===== config.mk =====
export PLATFORM = asap7
export DESIGN_NAME = vga_scan_flat
export DESIGN_NICKNAME = d
export VERILOG_FILES = /design/src/rtl/gpu_pkg.sv /design/src/rtl/vga_scan_if.sv /design/src/rtl/sync_counter.sv /design/src/rtl/vga_scan.sv /design/src/flat_wrapper.sv
export SDC_FILE = /design/constraint.sdc
export NUM_CORES = 1
export LEC_CHECK = 0
export BUFFER_PORTS_ARGS = -buffer_cell BUFx3_ASAP7_75t_R
export CORE_MARGIN = 1
export CORE_UTILIZATION = 51
export CORNER = BC
export DETAILED_ROUTE_END_ITERATION = 12
export GPL_TIMING_DRIVEN = 0
export PLACE_DENSITY = 0.76
export SYNTH_ARGS = -nofsm -noshare
export SYNTH_HDL_FRONTEND = slang
export SYNTH_HIERARCHICAL = 1
export SYNTH_MINIMUM_KEEP_SIZE = 0
export SYNTH_SLANG_ARGS = --single-unit
export TNS_END_PERCENT = 20

===== constraint.sdc =====
# times in ps, capacitances in fF
create_clock -name clk -period 652 [get_ports clk]
set_input_delay 130.4 -clock clk [delete_from_list [all_inputs] [get_ports clk]]
set_output_delay 130.4 -clock clk [all_outputs]
set_load 5 [all_outputs]

===== src/rtl/gpu_pkg.sv =====
// Shared GPU definitions: 640x480@60 timing defaults, RGB444 split,
// and the scan control bundle carried down the pixel delay line.
package gpu_pkg;

    localparam int H_ACTIVE_DEF    = 640;
    localparam int H_FRONT_DEF     = 16;
    localparam int H_SYNC_DEF      = 96;
    localparam int H_BACK_DEF      = 48;
    localparam int V_ACTIVE_DEF    = 480;
    localparam int V_FRONT_DEF     = 10;
    localparam int V_SYNC_DEF      = 2;
    localparam int V_BACK_DEF      = 33;
    localparam int INT_WIDTH_DEF   = 16;
    localparam int COLOR_WIDTH_DEF = 12;

    typedef struct packed {
        logic [3:0] r;
        logic [3:0] g;
        logic [3:0] b;
    } rgb444_t;

    typedef struct packed {
        logic act;
        logic hs;
        logic vs;
    } scan_ctl_t;

    // Blanking with both syncs idle (high).
    localparam scan_ctl_t CTL_IDLE = '{act: 1'b0, hs: 1'b1, vs: 1'b1};

    function automatic rgb444_t split_rgb(input logic [11:0] c);
        return rgb444_t'(c);
    endfunction

endpackage


===== src/rtl/vga_scan_if.sv =====
// Scan-position bus between the VGA scanner and the sprite cluster.
// master: drives x/y, takes pixel back. slave: the cluster side.
interface vga_scan_if
    import gpu_pkg::*;
#(
    parameter int INT_WIDTH   = INT_WIDTH_DEF,
    parameter int COLOR_WIDTH = COLOR_WIDTH_DEF
) ();

    logic [INT_WIDTH-1:0]   x;
    logic [INT_WIDTH-1:0]   y;
    logic [COLOR_WIDTH-1:0] pixel;

    modport master (
        output x,
        output y,
        input  pixel
    );

    modport slave (
        input  x,
        input  y,
        output pixel
    );

endinterface


===== src/rtl/sync_counter.sv =====
// Wrap counter 0..MAX-1 advancing on en; wrap flags the enabled
// step from MAX-1 back to 0. Ports: clk, rst, en, cnt, wrap.
module sync_counter #(
    parameter int MAX = 800,
    parameter int W   = 16
) (
    input  logic         clk,
    input  logic         rst,
    input  logic         en,
    output logic [W-1:0] cnt,
    output logic         wrap
);

    assign wrap = en && (cnt == W'(MAX - 1));

    always_ff @(posedge clk) begin
        if (rst) begin
            cnt <= '0;
        end else if (en) begin
            cnt <= wrap ? '0 : cnt + 1'b1;
        end
    end

endmodule


===== src/rtl/vga_scan.sv =====
// VGA raster scanner: pixel-rate divider, h/v counters, x/y to the
// cluster over scan (vga_scan_if.master), delayed syncs + colour to
// vga_r/g/b, vga_hs/vs (active-low), frame_start pulse. clk, rst.
module vga_scan
    import gpu_pkg::*;
#(
    parameter int H_ACTIVE     = H_ACTIVE_DEF,
    parameter int H_FRONT      = H_FRONT_DEF,
    parameter int H_SYNC       = H_SYNC_DEF,
    parameter int H_BACK       = H_BACK_DEF,
    parameter int V_ACTIVE     = V_ACTIVE_DEF,
    parameter int V_FRONT      = V_FRONT_DEF,
    parameter int V_SYNC       = V_SYNC_DEF,
    parameter int V_BACK       = V_BACK_DEF,
    parameter int CLK_DIV      = 2,
    parameter int PIPE_LATENCY = 1,
    parameter int INT_WIDTH    = INT_WIDTH_DEF,
    parameter int COLOR_WIDTH  = COLOR_WIDTH_DEF
) (
    input  logic       clk,
    input  logic       rst,
    vga_scan_if.master scan,
    output logic [3:0] vga_r,
    output logic [3:0] vga_g,
    output logic [3:0] vga_b,
    output logic       vga_hs,
    output logic       vga_vs,
    output logic       frame_start
);

    localparam int H_TOTAL = H_ACTIVE + H_FRONT + H_SYNC + H_BACK;
    localparam int V_TOTAL = V_ACTIVE + V_FRONT + V_SYNC + V_BACK;

    localparam logic [INT_WIDTH-1:0] H_ACT = INT_WIDTH'(H_ACTIVE);
    localparam logic [INT_WIDTH-1:0] HS_LO = INT_WIDTH'(H_ACTIVE + H_FRONT);
    localparam logic [INT_WIDTH-1:0] HS_HI = INT_WIDTH'(H_ACTIVE + H_FRONT + H_SYNC);
    localparam logic [INT_WIDTH-1:0] V_ACT = INT_WIDTH'(V_ACTIVE);
    localparam logic [INT_WIDTH-1:0] V_PRE = INT_WIDTH'(V_ACTIVE - 1);
    localparam logic [INT_WIDTH-1:0] VS_LO = INT_WIDTH'(V_ACTIVE + V_FRONT);
    localparam logic [INT_WIDTH-1:0] VS_HI = INT_WIDTH'(V_ACTIVE + V_FRONT + V_SYNC);

    logic [2:0]           div_cnt;
    logic                 tick;
    logic [INT_WIDTH-1:0] h_cnt;
    logic [INT_WIDTH-1:0] v_cnt;
    logic                 h_wrap;
    logic                 unused_v_wrap;
    scan_ctl_t            raw;
    scan_ctl_t            dctl;
    rgb444_t              px;

    // Pixel-rate divider.
    assign tick = (div_cnt == 3'(CLK_DIV - 1));

    always_ff @(posedge clk) begin
        if (rst) begin
            div_cnt <= '0;
        end else if (tick) begin
            div_cnt <= '0;
        end else begin
            div_cnt <= div_cnt + 3'd1;
        end
    end

    sync_counter #(
        .MAX (H_TOTAL),
        .W   (INT_WIDTH)
    ) u_h_cnt (
        .clk  (clk),
        .rst  (rst),
        .en   (tick),
        .cnt  (h_cnt),
        .wrap (h_wrap)
    );

    sync_counter #(
        .MAX (V_TOTAL),
        .W   (INT_WIDTH)
    ) u_v_cnt (
        .clk  (clk),
        .rst  (rst),
        .en   (h_wrap),
        .cnt  (v_cnt),
        .wrap (unused_v_wrap)
    );

    assign scan.x = h_cnt;
    assign scan.y = v_cnt;

    assign raw.act = (h_cnt < H_ACT) && (v_cnt < V_ACT);
    assign raw.hs  = !((h_cnt >= HS_LO) && (h_cnt < HS_HI));
    assign raw.vs  = !((v_cnt >= VS_LO) && (v_cnt < VS_HI));

    // Control is delayed to line up with the cluster's pixel latency.
    generate
        if (PIPE_LATENCY == 0) begin : g_nodly
            assign dctl = raw;
        end else begin : g_dly
            scan_ctl_t [PIPE_LATENCY-1:0] line;

            always_ff @(posedge clk) begin
                if (rst) begin
                    for (int i = 0; i < PIPE_LATENCY; i++) begin
                        line[i] <= CTL_IDLE;
                    end
                end else if (tick) begin
                    for (int i = PIPE_LATENCY - 1; i > 0; i--) begin
                        line[i] <= line[i-1];
                    end
                    line[0] <= raw;
                end
            end

            assign dctl = line[PIPE_LATENCY-1];
        end
    endgenerate

    assign px = split_rgb(scan.pixel[11:0]);

    always_ff @(posedge clk) begin
        if (rst) begin
            vga_r       <= '0;
            vga_g       <= '0;
            vga_b       <= '0;
            vga_hs      <= 1'b1;
            vga_vs      <= 1'b1;
            frame_start <= 1'b0;
        end else begin
            // v_cnt steps to V_ACTIVE on this very tick.
            frame_start <= h_wrap && (v_cnt == V_PRE);
            if (tick) begin
                vga_hs <= dctl.hs;
                vga_vs <= dctl.vs;
                vga_r  <= dctl.act ? px.r : 4'd0;
                vga_g  <= dctl.act ? px.g : 4'd0;
                vga_b  <= dctl.act ? px.b : 4'd0;
            end
        end
    end

endmodule


===== src/flat_wrapper.sv =====
// flat-port wrapper written by rule: the top's interface ports become plain ports
module vga_scan_flat import gpu_pkg::*;
#(
    parameter int H_ACTIVE     = H_ACTIVE_DEF,
    parameter int H_FRONT      = H_FRONT_DEF,
    parameter int H_SYNC       = H_SYNC_DEF,
    parameter int H_BACK       = H_BACK_DEF,
    parameter int V_ACTIVE     = V_ACTIVE_DEF,
    parameter int V_FRONT      = V_FRONT_DEF,
    parameter int V_SYNC       = V_SYNC_DEF,
    parameter int V_BACK       = V_BACK_DEF,
    parameter int CLK_DIV      = 2,
    parameter int PIPE_LATENCY = 1,
    parameter int INT_WIDTH    = INT_WIDTH_DEF,
    parameter int COLOR_WIDTH  = COLOR_WIDTH_DEF
)
  (clk, rst, vga_r, vga_g, vga_b, vga_hs, vga_vs, frame_start, scan_x, scan_y, scan_pixel);
  vga_scan_if #(.INT_WIDTH(INT_WIDTH), .COLOR_WIDTH(COLOR_WIDTH)) scan_i ();
  input  logic clk;
  input  logic rst;
  output logic [3:0] vga_r;
  output logic [3:0] vga_g;
  output logic [3:0] vga_b;
  output logic vga_hs;
  output logic vga_vs;
  output logic frame_start;
  output wire logic [$bits(scan_i.x)-1:0] scan_x;
  output wire logic [$bits(scan_i.y)-1:0] scan_y;
  input wire logic [$bits(scan_i.pixel)-1:0] scan_pixel;
  assign scan_x = scan_i.x;
  assign scan_y = scan_i.y;
  assign scan_i.pixel = scan_pixel;
  vga_scan #(.H_ACTIVE(H_ACTIVE), .H_FRONT(H_FRONT), .H_SYNC(H_SYNC), .H_BACK(H_BACK), .V_ACTIVE(V_ACTIVE), .V_FRONT(V_FRONT), .V_SYNC(V_SYNC), .V_BACK(V_BACK), .CLK_DIV(CLK_DIV), .PIPE_LATENCY(PIPE_LATENCY), .INT_WIDTH(INT_WIDTH), .COLOR_WIDTH(COLOR_WIDTH)) u_core (.clk(clk), .rst(rst), .scan(scan_i), .vga_r(vga_r), .vga_g(vga_g), .vga_b(vga_b), .vga_hs(vga_hs), .vga_vs(vga_vs), .frame_start(frame_start));
endmodule

==> flow_summary.yaml, run 1 <==
final_layout:
  fillerInstances: 384
  finalNetCount: 375
  instances_no_fill: 424
  final_cell_mix: "BUFx3 (62), INVx1 (62), DFFHQNx1 (53)"
  drive_above_1_share_pct: 38.4
  area_growth_pct: 20.7
  seq_area_sq_um: 15.5
  antenna_cells: 0
  multi_input_area_sq_um: 19.2
  stdcell_area_sq_um: 46.4
synth:
  synth_cells: 294
  avgSynthCellArea_sq_um: 0.131
  synth_xor_xnor_area_share_pct: 5.53
  synth_simple_gate_area_share_pct: 30.4
  syn-num-nets: 308
  syn_area_sq_um: 38.5
  ys_seq_elements: 53
  yosys_warnings: 35
  synth_compound_area_share_pct: 13.9
  yosysSeqAreaShare_pct: 40.2
  ys_types: 34
  synth_adder_area_share_pct: 0
  synth_comb_area_leader: "simple AND/OR/NAND/NOR gates"
clock_network:
  clk_latency_ps: 43
  cts_tree: "done"
  cts_resized: 0
  htree_num_levels: 2
  root_buffer: "BUFx2"
  cts_buffer_depth: 2
  cts_buffers: 5
  clock_sinks: 53
  clk_pin_slew_ps: 34
  holdBufCountCts: 0
  cts_setup_buffers: 0
setup_path:
  crit_chain: "INVx2 -> AND3x1 -> BUFx6f -> INVx1 -> OR5x1 -> BUFx6f -> NOR3x1 -> INVx1 -> OR5x1 -> BUFx3 -> OR4x1 -> OAI21x1 -> AND3x2"
  startpoint_type: "flip-flop"
  cp.arrival_ps: 366
  cp.required_ps: 688
  crit_path_max_fanout: 10
  cp_slowest_stage_delay_ps: 53
  path_class: "flip-flop to flip-flop"
  slowest_stage: "DFFHQNx1"
  cp-end-kind: "flip-flop"
floorplanning:
  ios: 61
  core_sq_um: 72.3
  dieArea_sq_um: 114
  start_util_pct: 53.2
  rows: 31
  dieWidth_um: 10.7
  die_h_um: 10.7
drt:
  routedWlPerCell_um: 1.67
  drt_pass1_iterations: 3
  finalWirelength_um: 709
  drc: 0
  drt_iter0_drc: 51
  viasPerCell: 6.56
  vias: 2783
  postRouteAntennaNets: 0
timing:
  fmax_mhz: 3040
  fin_crit_sh_pct: 50.5
  setup_tns_ps: 0
  finalCriticalPeriod_ps: 329
  setup_violations: 0
  tightest_slew_ps: 46.3
  drv_slew: 0
  finalClockSkew_ps: 4.35
  hold_viol: 0
  rsz0062_at_grt: "no"
  slew_headroom_pct: 85.5
global_route:
  grt_usage_pct: 7.80
  grt_pass1_wl_mm: 1.15
  grt_pass1_vias: 2573
  grt_start_max_net_pins: 16
  grt.overflow.total: 0
status:
  outcome: "complete, no violations"
run:
  cap_violations: 0
pwr:
  power_density_nw_per_um2: 4690
  p_leak_uw: 0.0319
  ir_drop_v: 0.00127
place:
  place_inst: 416
  io_buffers: 60
  detailed_place_hpwl_um: 548
  place.gp.congestion: 0.564
  placedInstanceArea_sq_um: 45.5
worst_hold_path:
  hold_class: "flip-flop to flip-flop"
## worst paths after layout
check                                         endpoint  depth (start not counted)               from  slack (ps)
worst min register to register           u_core/vga_hs                          1     u_core/dctl[1]          36
worst max register to register  u_core/u_v_cnt/cnt[15]                         13  u_core/div_cnt[0]         323
worst min-delay path                     u_core/vga_hs                          1     u_core/dctl[1]          36
worst max-delay path            u_core/u_v_cnt/cnt[15]                         13  u_core/div_cnt[0]         323
## kinds of logic (layout without fill, tap and decap cells)
logic type      after synthesis  count (layout)
compound gates               37              37
xor+xnor                     13              13
buf+inv                      74             142
flops                        53              53
simple gates                117             117
## flip-flops by register name (all words and copies together), names as in the netlist
register / cells
u_core/u_v_cnt/cnt: 16
u_core/vga_b: 4
u_core/frame_start: 1
u_core/vga_vs: 1
u_core/u_h_cnt/cnt: 16
u_core/vga_g: 4
u_core/dctl: 3
u_core/div_cnt: 3
u_core/vga_hs: 1
u_core/vga_r: 4
## report_power, final
part | total, uW | switching, uW | internal [uW] | leakage [uW]
Clock | 71.6 | 38.3 | 33.4 | 0.000718
Combinational | 19.7 | 10.6 | 9.08 | 0.0226
Sequential | 126 | 1.53 | 125 | 0.00856
## synthesized netlist by cell type, drive strengths merged
master	number	area share [%]
AO32	13	3.9
AND2	14	3.2
AO21	4	0.91
OA33	2	0.76
NOR2	9	2.3
OR3	12	2.8
OA31	1	0.57
NAND2	9	2.0
NAND3	1	0.42
DFFHQN	53	40
AND3	28	6.6
AND4	6	1.6
OAI21	7	2.1
AOI22	2	0.76
OR5	5	1.5
XOR2	1	0.42
AND5	6	2.7
INV	64	7.4
OR2	9	2.0
AO31	8	4.9
OR4	17	4.7
XNOR2	12	5.1
NOR3	1	0.42
BUF	10	2.7
## final cells by class
cell class	count	area share, %
Timing Repair Buffer	60	11.3
Buffer	10	2.20
Inverter	64	6.09
Multi-Input combinational cell	167	41.3
Tap cell	62	3.89
Clock buffer	8	1.95
Sequential cell	53	33.3
## routing by layer
layer	vias to the layer above	share of wire, %	routed length, um	global-route usage [%]
M4	30	11	78	3.14
M6	0	0	0	0
M2	1456	40	281	17.5
M5	0	2.5	18	1.99
M3	161	46	329	15.4
M7	-	0	0	0
M1	1136	-	-	-
## critical path, delay by kind of cell, from the launching register on
family                 cells  cell delay (ps)
buffers and inverters      6               91
DFF                        1               53
and+or+nand+nor            6              161
AOI/OAI and AO/OA          1               12
## stage by stage
| step | hold slack, ps | worst slack [ps] | power (uW) | util, % |
|---|---|---|---|---|
| after floorplan | 34.2 | 348 | 145 | - |
| after CTS | 37.0 | 325 | 219 | 64.2 |
| after global routing | 37.1 | 313 | 222 | 64.2 |
| final | 35.7 | 323 | 218 | 64.2 |
| after detailed placement | 35.5 | 324 | 151 | 63.0 |
| after global placement | 35.2 | 326 | 151 | 63.0 |
No activity file was read; power rests on OpenSTA's default activity.
==> inputs of run 2 (changes only) <==
Settings changed: CORE_UTILIZATION 51 to 50, PLACE_DENSITY 0.76 to 0.78.
Clock period 652 ps to 270 ps, I/O delays scaled along.
==> flow_summary.yaml, run 2 (same netlist as run 1, synthesis figures left out) <==
drt:
  drc: 0
  vias: 2842
  drt_pass1_iterations: 3
  finalWirelength_um: 739
  drt_iter0_drc: 107
  postRouteAntennaNets: 0
  routedWlPerCell_um: 1.71
  viasPerCell: 6.56
clock_network:
  clock_sinks: 53
  cts_tree: "done"
  clk_pin_slew_ps: 35
  htree_num_levels: 2
  cts_buffers: 5
  root_buffer: "BUFx2"
  clk_latency_ps: 43
  holdBufCountCts: 0
  cts_buffer_depth: 2
final_layout:
  instances_no_fill: 433
  finalNetCount: 382
  final_common_cell: "BUFx3"
  drive_above_1_share_pct: 41.2
  largestRegisters: "u_core/u_h_cnt/cnt (16), u_core/u_v_cnt/cnt (16)"
  final_cell_mix: "BUFx3 (71), INVx1 (60), DFFHQNx1 (51)"
  utilization_pct: 63.0
  area_growth_pct: 23.1
  antenna_cells: 0
floorplanning:
  core_sq_um: 75.1
  dieArea_sq_um: 116
  die_h_um: 10.8
  start_util_pct: 51.2
  ios: 61
  rows: 32
  dieWidth_um: 10.8
worst_hold_path:
  hold_class: "input pin to flip-flop"
  hold_start: "scan_pixel[1]"
timing:
  slew_headroom_pct: 85.9
  finalWorstSetupSlack_ps: -7.96
  fin_crit_sh_pct: 103
  setup_violations: 3
  finalCriticalPeriod_ps: 278
  tightest_slew_ps: 45.0
  drv_slew: 0
  fmax_mhz: 3600
  rsz0062_at_grt: "yes"
  hold_viol: 0
  finalClockSkew_ps: 4.96
global_route:
  grt_usage_pct: 7.96
  grt_pass1_wl_mm: 1.19
  grt_start_max_net_pins: 16
  grt_pass1_vias: 2732
  grt.overflow.total: 0
setup_path:
  cp.arrival_ps: 312
  path_class: "flip-flop to flip-flop"
  crit_path_max_fanout: 7
  cp.required_ps: 304
  crit_start: "u_core/div_cnt[0]"
  startpoint_type: "flip-flop"
  reg2reg_from: "u_core/div_cnt[0]"
  cp-end-kind: "flip-flop"
place:
  place_inst: 418
  io_buffers: 60
  place.gp.congestion: 0.562
  place_ws_ps: -42.2
  detailed_place_hpwl_um: 561
pwr:
  p_leak_uw: 0.0328
  pwr-share-clk_pct: 33.3
  comb_power_share_pct: 9.3
  power_switching_share_pct: 23.1
  power_density_nw_per_um2: 11200
  internal_power_uw: 409
  p_sw_uw: 123
  ir_drop_v: 0.00297
  pwr-share-seq_pct: 57.4
status:
  violations: "negative setup slack"
  outcome: "finished, violations left"
run:
  cap_violations: 0
==> run 2: cell count changes in the layout (fill, tap and decap cells not counted), moves of 2 or more <==
| cell | previous run | this run |
|---|---|---|
| BUFx12 | 2 | 0 |
| BUFx3 | 62 | 71 |
| BUFx6f | 3 | 1 |
| DFFHQNx1 | 53 | 51 |
| DFFHQNx2 | 0 | 2 |
| INVx1 | 62 | 60 |
==> run 2: power by group through the flow <==
stage / combinational (uW) / sequential, uW / clock [uW]
after detailed placement: 47.9 / 317 / 0
after global routing: 51.6 / 306 / 186
after floorplan: 33.6 / 316 / 0
after CTS: 50.8 / 305 / 179
after global placement: 47.6 / 317 / 0
final: 49.7 / 305 / 177
==> run 2: cell type report <==
type	count	area, sq um
Clock buffer	8	0.948
Timing Repair Buffer	69	6.04
Multi-Input combinational cell	167	19.4
Inverter	64	2.87
Buffer	8	0.729
Tap cell	64	1.87
Fill cell	400	27.8
Sequential cell	53	15.5
==> run 2: per-stage QoR <==
step	instance area, sq um	setup TNS [ps]	hold slack (ps)	total power [uW]
final	47.4	-15.5	23.4	532
after global routing	47.4	-64.1	20.9	543
after CTS	47.4	-108	22.8	535
after detailed placement	45.8	-305	35.3	365
after global placement	45.8	-288	35.1	364
after floorplan	38.7	-120	34.2	350
==> run 2: timing repair <==
action | 4_1_cts | 5_1_grt
setup buffers | 8 | 1
setup endpoints to repair | 11 | 14
resized for setup | 1 | 3
endpoints found under the hold margin | 0 | 0
pin swaps | 8 | 4
==> run 2: routing by layer <==
metal / vias to the layer above / GRT usage [%] / routed length (um)
M3: 148 / 16.0 / 349
M1: 1152 / - / -
M7: - / 0 / 0
M6: 0 / 0 / 0
M5: 0 / 2.50 / 28
M4: 29 / 3.19 / 83
M2: 1513 / 17.1 / 278
==> run 2: path summary, 6_finish.rpt <==
path                                               end  slack (ps)  depth (start not counted)
worst max register to register  u_core/u_v_cnt/cnt[15]          -8                         11
worst min-delay path                   u_core/vga_b[1]          23                          2
worst max-delay path            u_core/u_v_cnt/cnt[15]          -8                         11
worst min register to register           u_core/vga_hs          37                          1
==> run 2: critical path, cell delays in order (launching register included) <==
cell and delay [ps]:
DFFHQNx2 49, INVx2 10, AND3x4 22, INVx3 5
OR5x1 38, NOR3x2 14, INVx2 7, OR5x1 32
BUFx3 18, OR4x1 37, OAI21x1 12, AND3x2 21
==> inputs of run 3 (changes only) <==
Settings changed: CORE_ASPECT_RATIO from default to 1.4.
==> flow_summary.yaml, run 3 (same netlist as run 1, synthesis figures left out) <==
place:
  detailed_place_hpwl_um: 576
  place.gp.congestion: 0.570
  place_inst: 430
  io_buffers: 60
clock_network:
  clock_sinks: 53
  clk_latency_ps: 44
  cts_buffers: 5
  cts_buffer_depth: 2
  htree_num_levels: 2
  clk_pin_slew_ps: 35
  cts_tree: "done"
  root_buffer: "BUFx2"
global_route:
  use_m2_pct: 15.8
  grt_pass1_vias: 2821
  grt.overflow.total: 0
  grt_util_m4_pct: 3.10
  grt_pass1_wl_mm: 1.24
  grt_start_max_net_pins: 17
  grt_usage_pct: 8.24
  busiest_layer: "M3"
  m3_usage_pct: 17.8
floorplanning:
  start_util_pct: 51.1
  ios: 61
  die_h_um: 12.4
  dieWidth_um: 9.41
  dieArea_sq_um: 117
  core_sq_um: 75.3
  rows: 38
setup_path:
  crit_path_max_fanout: 6
  cp.arrival_ps: 312
  r2r-end: "u_core/u_v_cnt/cnt[15]"
  cp.required_ps: 305
  r2r_slack_ps: -7
  crit_chain: "INVx2 -> AND3x4 -> INVx3 -> OR5x1 -> BUFx6f -> NOR3x2 -> INVx2 -> OR5x1 -> BUFx3 -> OR4x1 -> OAI21x1 -> AND3x2"
  crit_family: "simple AND/OR/NAND/NOR gates"
  r2r_cells: 12
  slowest_stage: "DFFHQNx2"
  cp_slowest_stage_delay_ps: 49
  startpoint_type: "flip-flop"
  crit_buf_inv: 5
  reg2reg_from: "u_core/div_cnt[0]"
  path_class: "flip-flop to flip-flop"
  cp-end-kind: "flip-flop"
timing:
  finalCriticalPeriod_ps: 277
  setup_violations: 4
  fmax_mhz: 3610
  hold_viol: 0
  slew_headroom_pct: 86.1
  tightest_slew_ps: 44.5
  fin_crit_sh_pct: 103
  rsz0062_at_grt: "yes"
  finalClockSkew_ps: 4.76
  drv_slew: 0
  finalWorstSetupSlack_ps: -7.03
final_layout:
  fillerInstances: 430
  final_cell_mix: "BUFx3 (70), INVx1 (60), DFFHQNx1 (52)"
  utilization_pct: 63.2
  area_growth_pct: 23.8
  antenna_cells: 0
  largestRegisters: "u_core/u_h_cnt/cnt (16), u_core/u_v_cnt/cnt (16)"
  drive_above_1_share_pct: 40.9
  finalNetCount: 382
  instances_no_fill: 445
  final_common_cell: "BUFx3"
drt:
  viasPerCell: 6.37
  vias: 2836
  drc: 0
  finalWirelength_um: 755
  postRouteAntennaNets: 0
  routedWlPerCell_um: 1.70
  drt_pass1_iterations: 2
  drt_iter0_drc: 41
run:
  cap_violations: 0
worst_hold_path:
  min_path_cells: 2
  hold_class: "input pin to flip-flop"
  hold_start: "scan_pixel[2]"
  whs_endpoint: "u_core/vga_b[2]"
pwr:
  power_density_nw_per_um2: 10800
  ir_drop_v: 0.00314
  p_leak_uw: 0.0328
status:
  violations: "negative setup slack"
  outcome: "finished, violations left"
-- run 3: worst register-to-register path, stage delays in order, from the launching register on --
cell and delay [ps]:
DFFHQNx2 49, INVx2 9, AND3x4 22, INVx3 6
OR5x1 32, BUFx6f 18, NOR3x2 9, INVx2 7
OR5x1 26, BUFx3 17, OR4x1 40, OAI21x1 14
AND3x2 21
-- run 3: worst max path at each step --
stage,from,to,slack [ps],depth (start not counted)
final,u_core/div_cnt[0],u_core/u_v_cnt/cnt[15],-7,12
after global routing,u_core/div_cnt[0],u_core/u_v_cnt/cnt[15],-14,12
after CTS,u_core/div_cnt[0],u_core/u_v_cnt/cnt[15],-26,13
after detailed placement,u_core/div_cnt[0],u_core/u_v_cnt/cnt[15],-45,13
after global placement,u_core/div_cnt[0],u_core/u_v_cnt/cnt[15],-41,13
after floorplan,u_core/div_cnt[0],u_core/u_v_cnt/cnt[15],-23,13
-- run 3: where the power goes --
group	internal [uW]	switching, uW
clock network	63.3	98.4
logic	23.0	26.7
registers	302	3.43
-- run 3: layout make-up --
cell class	count	area [sq um]	area share, %
multi-input cells	167	19.4	40.8
inverters	64	2.87	6.03
well taps	76	2.22	4.65
plain buffers	9	0.875	1.84
repair buffers	68	5.95	12.5
clock buffers	7	0.714	1.50
clock inverters	1	0.102	0.214
flip-flops and latches	53	15.5	32.5
-- run 3: layer usage --
| metal | vias to the layer above | wire [um] |
|---|---|---|
| M6 | 0 | 0 |
| M3 | 130 | 396 |
| M2 | 1515 | 262 |
| M1 | 1150 | - |
| M5 | 0 | 40 |
| M4 | 41 | 55 |
| M7 | - | 0 |
-- run 3: timing repair --
| action | CTS | global route |
|---|---|---|
| setup endpoints to repair | 11 | 12 |
| hold buffers | 0 | 0 |
| resized for setup | 1 | 2 |
| pin swaps | 5 | 3 |
| setup buffers | 7 | 1 |
-- run 3: metrics by stage --
step	total power (uW)	setup TNS, ps	worst slack [ps]	hold slack (ps)	instance area, sq um
after global routing	530	-40.2	-13.8	18.7	47.6
after CTS	520	-144	-26.4	20.5	47.6
final	516	-10.3	-7.03	22.4	47.6
after floorplan	350	-120	-22.8	34.2	38.7
after detailed placement	365	-316	-44.6	35.4	46.1
after global placement	364	-283	-41.3	35.0	46.1
